File: config.mk
export PLATFORM = asap7
export DESIGN_NAME = mem_arbiter
export DESIGN_NICKNAME = d
export VERILOG_FILES = /design/src/rtl/mem_arbiter.sv
export SDC_FILE = /design/constraint.sdc
export NUM_CORES = 1
export LEC_CHECK = 0
export ABC_CLOCK_PERIOD_IN_PS = 800
export BUFFER_PORTS_ARGS = -buffer_cell BUFx2_ASAP7_75t_R
export CAP_MARGIN = 10
export CORE_ASPECT_RATIO = 1.1
export CORE_MARGIN = 1.2
export CORE_UTILIZATION = 40
export CORNER = TC
export DETAILED_ROUTE_END_ITERATION = 8
export PLACE_DENSITY = 0.76
export SLEW_MARGIN = 10
export SYNTH_ARGS = -nofsm -noshare
export SYNTH_HDL_FRONTEND = slang
export SYNTH_SLANG_ARGS = --single-unit
File: constraint.sdc
# times in ps, capacitances in fF
create_clock -name CLK -period 800 [get_ports CLK]
set_clock_uncertainty 15 [all_clocks]
set_input_delay 80 -clock CLK [delete_from_list [all_inputs] [get_ports CLK]]
set_output_delay 80 -clock CLK [all_outputs]
set_load 5 [all_outputs]
File: src/rtl/mem_arbiter.sv
// mem_arbiter: shares a single-port RAM between an instruction port and a
// data port. Data normally wins, but after MAXD back-to-back data grants a
// waiting instruction fetch is served first. Every access is bounded by a
// TIMEOUT-cycle watchdog that aborts it with a 32'hDEADBEEF result and an err pulse.
module mem_arbiter #(
    parameter int TIMEOUT = 16,
    parameter int MAXD    = 4
) (
    input  logic        CLK,
    input  logic        RST,
    input  logic        iREN,
    input  logic [31:0] iaddr,
    output logic        iwait,
    output logic [31:0] iload,
    input  logic        dREN,
    input  logic        dWEN,
    input  logic [31:0] daddr,
    input  logic [31:0] dstore,
    output logic        dwait,
    output logic [31:0] dload,
    output logic        ramREN,
    output logic        ramWEN,
    output logic [31:0] ramaddr,
    output logic [31:0] ramstore,
    input  logic [31:0] ramload,
    input  logic        ramready,
    output logic        err
);

    localparam int WW = (TIMEOUT > 1) ? $clog2(TIMEOUT) : 1;
    localparam int DW = (MAXD > 0) ? $clog2(MAXD + 1) : 1;
    localparam logic [WW-1:0] WAIT_LAST = WW'(TIMEOUT - 1);
    localparam logic [DW-1:0] DCNT_MAX  = DW'(MAXD);
    localparam logic [31:0]   ABORT_VAL = 32'hDEADBEEF;

    typedef enum logic [1:0] {
        IDLE = 2'd0,
        IACC = 2'd1,
        DACC = 2'd2
    } state_t;

    state_t        state_q, state_d;
    logic          ram_ren_q, ram_ren_d;
    logic          ram_wen_q, ram_wen_d;
    logic [31:0]   ramaddr_q, ramaddr_d;
    logic [31:0]   ramstore_q, ramstore_d;
    logic [DW-1:0] dcnt_q, dcnt_d;
    logic [WW-1:0] wcnt_q, wcnt_d;
    logic          err_q, err_d;

    logic in_iacc;
    logic in_dacc;
    logic in_access;
    logic d_req;
    logic pick_d;
    logic timeout;
    logic finish;

    // Decode the current access and decide whether it ends this cycle.
    always_comb begin
        in_iacc   = (state_q == IACC);
        in_dacc   = (state_q == DACC);
        in_access = in_iacc | in_dacc;
        d_req     = dREN | dWEN;
        pick_d    = d_req & ~(iREN & (dcnt_q == DCNT_MAX));
        timeout   = in_access & ~ramready & (wcnt_q == WAIT_LAST);
        finish    = in_access & (ramready | timeout);
    end

    // Next-state logic: grant from IDLE, hold the command until ready or timeout.
    always_comb begin
        state_d    = state_q;
        ram_ren_d  = ram_ren_q;
        ram_wen_d  = ram_wen_q;
        ramaddr_d  = ramaddr_q;
        ramstore_d = ramstore_q;
        dcnt_d     = dcnt_q;
        wcnt_d     = wcnt_q;
        err_d      = 1'b0;
        case (state_q)
            IDLE: begin
                if (pick_d) begin
                    state_d    = DACC;
                    ram_wen_d  = dWEN;
                    ram_ren_d  = ~dWEN;
                    ramaddr_d  = daddr;
                    ramstore_d = dstore;
                    wcnt_d     = '0;
                    err_d      = dREN & dWEN;
                    if (dcnt_q != DCNT_MAX) begin
                        dcnt_d = dcnt_q + 1'b1;
                    end
                end else if (iREN) begin
                    state_d    = IACC;
                    ram_ren_d  = 1'b1;
                    ram_wen_d  = 1'b0;
                    ramaddr_d  = iaddr;
                    ramstore_d = '0;
                    wcnt_d     = '0;
                    dcnt_d     = '0;
                end
            end
            IACC, DACC: begin
                if (finish) begin
                    state_d    = IDLE;
                    ram_ren_d  = 1'b0;
                    ram_wen_d  = 1'b0;
                    ramaddr_d  = '0;
                    ramstore_d = '0;
                    wcnt_d     = '0;
                end else begin
                    wcnt_d = wcnt_q + 1'b1;
                end
            end
            default: begin
                state_d    = IDLE;
                ram_ren_d  = 1'b0;
                ram_wen_d  = 1'b0;
                ramaddr_d  = '0;
                ramstore_d = '0;
                wcnt_d     = '0;
            end
        endcase
    end

    // State and RAM command registers; reset abandons any access in flight.
    always_ff @(posedge CLK or posedge RST) begin
        if (RST) begin
            state_q    <= IDLE;
            ram_ren_q  <= 1'b0;
            ram_wen_q  <= 1'b0;
            ramaddr_q  <= '0;
            ramstore_q <= '0;
            dcnt_q     <= '0;
            wcnt_q     <= '0;
            err_q      <= 1'b0;
        end else begin
            state_q    <= state_d;
            ram_ren_q  <= ram_ren_d;
            ram_wen_q  <= ram_wen_d;
            ramaddr_q  <= ramaddr_d;
            ramstore_q <= ramstore_d;
            dcnt_q     <= dcnt_d;
            wcnt_q     <= wcnt_d;
            err_q      <= err_d;
        end
    end

    // Requester handshake: results are visible only in the completion cycle.
    always_comb begin
        iwait = iREN & ~(in_iacc & (ramready | timeout));
        dwait = d_req & ~(in_dacc & (ramready | timeout));
        iload = '0;
        dload = '0;
        if (in_iacc) begin
            if (ramready) begin
                iload = ramload;
            end else if (timeout) begin
                iload = ABORT_VAL;
            end
        end
        if (in_dacc) begin
            if (ramready) begin
                dload = ram_wen_q ? 32'h0 : ramload;
            end else if (timeout) begin
                dload = ABORT_VAL;
            end
        end
        err = err_q | timeout;
    end

    assign ramREN   = ram_ren_q;
    assign ramWEN   = ram_wen_q;
    assign ramaddr  = ramaddr_q;
    assign ramstore = ramstore_q;

endmodule
==> results of run 1 <==
==> cell families (layout without fill, tap and decap cells) <==
kind of cell,after synthesis,after routing,synth area share [%]
xor gates and xnor gates,1,1,0.249
buffers and inverters,123,361,11.4
and+or+nand+nor,124,124,17.3
AOI/OAI and AO/OA,135,135,26.1
other,1,76,0.0680
DFF,76,76,44.8
==> through the flow <==
stage / setup slack [ps] / hold slack (ps) / instances / total power, mW / area, um^2
2_1_floorplan: 449 / 44.9 / 535 / 0.513 / 67.6
3_3_place_gp: 245 / 48.1 / 853 / 0.583 / 86.0
3_5_place_dp: 236 / 47.6 / 853 / 0.589 / 86.0
4_1_cts: 235 / 13.2 / 869 / 0.664 / 88.2
5_1_grt: 210 / 10.1 / 869 / 0.685 / 88.2
6_report: 224 / 14.8 / 869 / 0.663 / 88.2
==> cells in the final DEF (no fill, tap or decap), drive strengths merged, types with 7 or more instances in the layout <==
| master | instances |
|---|---|
| AO222 | 32 |
| DFFASRHQN | 76 |
| NOR2 | 7 |
| INV | 80 |
| OA21 | 28 |
| AND2 | 29 |
| AO21 | 33 |
| AND4 | 11 |
| BUF | 279 |
| AND3 | 68 |
| AO22 | 33 |
| TIEHI | 76 |
==> registers in the layout (all words and copies together) (netlist names) <==
signal	count
err_q	1
ramaddr	32
dcnt_q	3
ramstore	32
wcnt_q	4
state_q	2
ramREN	1
ramWEN	1
==> worst max path at each step <==
stage	from	cells after the start	slack (ps)	endpoint
2_1_floorplan	state_q[1]$_DFFE_PP0P_	5	449	dload[16]
3_3_place_gp	ramready	7	245	iwait
3_5_place_dp	ramready	7	236	dwait
4_1_cts	ramready	7	235	dwait
5_1_grt	ramready	7	210	dwait
6_report	ramready	7	224	dwait
==> power by group <==
part,internal [mW],switching [mW]
clock network,0.0305,0.0457
logic,0.143,0.240
registers,0.176,0.0277
==> worst max-delay path, delay by kind of cell <==
family	cells	cell delay (ps)
AND/OR/NAND/NOR	2	129
buffers and inverters	4	222
AO/OA/AOI/OAI	1	34
==> per-layer routing <==
layer  global-route usage [%]  up-vias  share of wire, %
M7                          0        -                 0
M6                          0        0                 0
M5                       6.14        0                11
M4                       3.52      212               9.9
M3                       19.9      515                48
M2                       18.6     3094                30
M1                          -     2169                 -
==> area by class of cell <==
class                      instances  area share, %
clock buffer                      10           1.27
clock inverter                     6           1.21
inverter                          76           3.80
multi-input combinational        260           31.8
sequential                        76           32.7
tap                               96           3.17
tie                               76           3.77
timing repair buffer             269           22.3
==> results.yml, run 1 <==
clock_network:
  cts_resized: 0
  htreeDepth: 3
  path_clk_slew_ps: 28
  ctsHoldBuffers: 0
  clock_path_buffers: 2
  cts_setup_buffers: 0
  root_buffer: "BUFx4"
  clk_latency_ps: 66
  cts_buffers: 9
  cts_tree: "built"
  cts_sinks: 76
route:
  drtIter0Drc: 171
  wl_per_cell_um: 2.19
  drt_pass1_iterations: 4
  viasPerCell: 6.89
  route.m3.wl_um: 920
  m4RoutedLength_um: 189
  antenna_left: 0
  drt-total-wl_um: 1910
  wl_m2_um: 581
  via_count: 5990
  drcViolationCount: 0
worst_setup_path:
  timing.rr.end: "ramaddr[16]$_DFFE_PP0P_"
  crit_arrival_ps: 481
  worst_path_most_repeated_cell: "BUFx2"
  start_kind: "primary input"
  path_cells: "BUFx2 > INVx1 > AND4x1 > BUFx3 > NOR2x1 > OA21x2 > BUFx2"
  rr_startpoint: "state_q[1]$_DFFE_PP0P_"
  slowest_delay_ps: 107
  critPathSlowestCell: "AND4x1"
  crit_type: "primary input to output port"
  crit_path_end_kind: "output port"
  cp_max_fo: 66
  reg2regPathDepth: 4
  required_ps: 705
  worst-r2r-setup-slack_ps: 357
sta:
  clock.fmax_mhz: 1740
  setup_tns_ps: 0
  final.period_utilization_pct: 72.0
  max_slew.worst_pin.slew_ps: 247
  rsz0062_at_grt: "no"
  hold_violations: 0
  setup_violations: 0
  finalCriticalPeriod_ps: 576
  slew_headroom_pct: 23.0
  finalMaxSlewViolations: 0
min_path:
  worstHoldPathType: "primary input to flip-flop"
  holdPathStages: 2
  min_to: "ramstore[2]$_DFFE_PP0P_"
  hp-start: "dstore[2]"
placement:
  dpl.hpwl_um: 1460
  place_congestion: 0.584
  port_buffers: 266
yosys:
  synth.area.top_cells: "DFFASRHQNx1, AND3x1, AO222x2"
  synth_most_common_cell: "DFFASRHQNx1"
  synth.distinct_cells: 29
  synth_common_cells: "DFFASRHQNx1, INVx1, AND3x1"
  synth_top_area_share_pct: 44.8
  yosysTopAreaCell: "DFFASRHQNx1"
  ys_ff_latch: 76
  ys.flop_type: "DFFASRHQNx1"
  synth_area_um2: 64.3
  yosysSeqAreaShare_pct: 44.8
  syn_inst: 460
  synth_warnings: 1
  avgSynthCellArea_um2: 0.140
  async_flop_share_pct: 100
global_route:
  grt_overflow: 0
  grt_max_degree: 77
  grt_pass1_wl_um: 2860
  grt_pass1_vias: 5555
  grt_use_total_pct: 9.81
layout:
  drive_above_1_share_pct: 49.2
  n_fill_cell: 854
  multiInputGateArea_um2: 28.1
  utilization_pct: 56.5
  seq_area_um2: 28.8
  diodes: 0
  area_growth_pct: 37.2
  finalNetCount: 902
floorplan:
  fp-row-count: 48
  start_util_pct: 41.2
  design.core.area_um2: 156
  die-area_um2: 227
  fp.dieW_um: 14.5
  fp.dieH_um: 15.7
  io_pins: 267
power_and_ir_drop:
  power.leakage_nw: 64.3
  power.density_mw_per_mm2: 7520
  peakVddDrop_v: 0.00200
run_status:
  status: "complete, no violations"
run:
  cap_violations: 0
No activity file was read; power rests on OpenSTA's default activity.
==> run 2: changes to the inputs <==
--- a/config.mk
+++ b/config.mk
@@ -5,7 +5,7 @@
 export SDC_FILE = /design/constraint.sdc
 export NUM_CORES = 1
 export LEC_CHECK = 0
-export ABC_CLOCK_PERIOD_IN_PS = 800
+export ABC_CLOCK_PERIOD_IN_PS = 600
 export BUFFER_PORTS_ARGS = -buffer_cell BUFx2_ASAP7_75t_R
 export CAP_MARGIN = 10
 export CORE_ASPECT_RATIO = 1.1
==> constraint.sdc (replaced) <==
# times in ps, capacitances in fF
create_clock -name CLK -period 600 [get_ports CLK]
set_clock_uncertainty 15 [all_clocks]
set_input_delay 60 -clock CLK [delete_from_list [all_inputs] [get_ports CLK]]
set_output_delay 60 -clock CLK [all_outputs]
set_load 5 [all_outputs]
==> run 2 against run 1 <==
  * Sequential cell count stayed put
  * Total power is 33% higher
  * Critical path depth is 1 lower
  * Final area is 2.6% higher
  * Utilization is 1.5 points higher
  * Via count is 1.9% higher
  * Clock power is 27% higher
  * Register-to-register slack worse by 110 ps
  * Global-route usage is 0.055 points higher
  * Worst setup slack worse by 110 ps
  * Die area stayed put
  * Combinational power is 34% higher
  * Critical endpoint is now iload[9]
  * Largest power group unchanged
==> results.yml, run 2 (same netlist as run 1, synthesis figures left out) <==
sta:
  slew_headroom_pct: 22.7
  finalMaxSlewViolations: 0
  setup_tns_ps: 0
  setup_violations: 0
  final.period_utilization_pct: 80.7
  rsz0062_at_grt: "no"
  finalCriticalPeriod_ps: 484
  hold_violations: 0
  max_slew.worst_pin.slew_ps: 247
  finalWorstSetupSlack_ps: 116
  clock.fmax_mhz: 2060
layout:
  area_growth_pct: 40.8
  final_cell_mix: "BUFx2, DFFASRHQNx1, TIEHIx1"
  diodes: 0
  drive_above_1_share_pct: 51.5
  mostFrequentLayoutCell: "BUFx2"
  finalNetCount: 940
clock_network:
  cts_tree: "built"
  root_buffer: "BUFx4"
  cts_resized: 0
  ctsHoldBuffers: 33
  path_clk_slew_ps: 25
  clk_latency_ps: 63
  htreeDepth: 3
  clock_path_buffers: 2
  cts_setup_buffers: 0
  cts_buffers: 9
  cts_sinks: 76
floorplan:
  io_pins: 267
  fp.dieH_um: 15.7
  fp.dieW_um: 14.5
  design.core.area_um2: 156
  die-area_um2: 227
  fp-row-count: 48
  start_util_pct: 41.2
route:
  drt-total-wl_um: 1920
  drt_pass1_iterations: 4
  drtIter0Drc: 242
  wl_per_cell_um: 2.12
  antenna_left: 0
  viasPerCell: 6.73
  via_count: 6101
  drcViolationCount: 0
worst_setup_path:
  crit_path_end_kind: "output port"
  reg2regPathDepth: 4
  rr_startpoint: "state_q[1]$_DFFE_PP0P_"
  crit_type: "flip-flop to output port"
  cp_max_fo: 35
  cp-startpoint: "state_q[1]$_DFFE_PP0P_"
  timing.rr.end: "ramstore[21]$_DFFE_PP0P_"
  start_kind: "flip-flop"
  crit_arrival_ps: 409
  required_ps: 525
  worst-r2r-setup-slack_ps: 244
placement:
  place_ws_ps: 193
  dpl.hpwl_um: 1450
  port_buffers: 266
  place_congestion: 0.579
min_path:
  worstHoldPathType: "primary input to flip-flop"
  min_to: "err_q$_DFF_PP0_"
  hp-start: "dWEN"
  holdPathStages: 2
power_and_ir_drop:
  p_clk_share_pct: 11.0
  power.density_mw_per_mm2: 9770
  p_int_mw: 0.472
  netSwitchingPower_mw: 0.413
  peakVddDrop_v: 0.00199
  pwr-share-comb_pct: 58.3
  swShare_pct: 46.7
  power.leakage_nw: 66.9
  pwr-share-seq_pct: 30.7
global_route:
  grt_pass1_vias: 5867
  grt_use_total_pct: 9.86
  grt_pass1_wl_um: 2930
  grt_max_degree: 67
  grt_overflow: 0
run:
  cap_violations: 0
run_status:
  status: "complete, no violations"
==> run 2: changes by cell type in the layout (fill, tap and decap cells not counted) <==
cell	previous run	this run
BUFx3	3	5
INVx6	2	0
INVx3	0	3
BUFx8	0	1
BUFx2	266	302
CKINVDCx5p33	2	0
==> run 2: power groups by stage <==
stage          logic, mW  registers (mW)  clock network, mW
3_3_place_gp       0.505           0.274                  0
3_5_place_dp       0.510           0.276                  0
4_1_cts            0.516           0.271             0.0978
5_1_grt            0.535           0.275              0.103
2_1_floorplan      0.418           0.266                  0
6_report           0.516           0.271             0.0970
==> run 2: how the worst max path moves through the flow <==
stage                      to  slack, ps  depth (start not counted)
global placement    iload[13]        199                          6
floorplan           dload[16]        269                          5
detailed placement   iload[9]        193                          6
finish               iload[9]        116                          6
CTS                  iload[9]        119                          6
global route        iload[11]        104                          6
==> run 2: critical path: stages (launching register included) <==
cell and delay [ps]:
DFFASRHQNx1 79, XOR2x2 47, AND4x1 72, BUFx3 64, AO21x1 29, AND2x2 20
BUFx2 27
==> run 2: metrics by stage <==
| stage | hold slack [ps] | cells | util [%] | instance area (um^2) | total power [mW] |
|---|---|---|---|---|---|
| floorplan | 44.9 | 535 | - | 67.6 | 0.684 |
| global placement | 48.6 | 855 | 55.2 | 86.2 | 0.779 |
| detailed placement | 50.7 | 855 | 55.2 | 86.2 | 0.785 |
| CTS | 1.64 | 904 | 57.9 | 90.3 | 0.885 |
| global route | 0.133 | 907 | 58.0 | 90.5 | 0.913 |
| finish | 4.01 | 907 | 58.0 | 90.5 | 0.884 |
==> run 2: per-layer routing <==
metal	up-vias	share of wire, %	GRT usage [%]	wire length (um)
M5	0	9.9	5.29	190
M2	3141	30	19.0	570
M1	2245	-	-	-
M6	0	0	0	0
M3	507	51	20.6	972
M7	-	0	0	0
M4	208	9.8	3.36	189
==> run 2: final cells by class <==
class / instances / area [um^2]
flip-flops and latches: 76 / 28.8
well taps: 96 / 2.80
clock buffers: 11 / 1.30
multi-input cells: 260 / 28.1
tie cells: 76 / 3.32
fillers: 794 / 65.5
repair buffers: 307 / 22.5
inverters: 76 / 3.35
clock inverters: 5 / 0.408
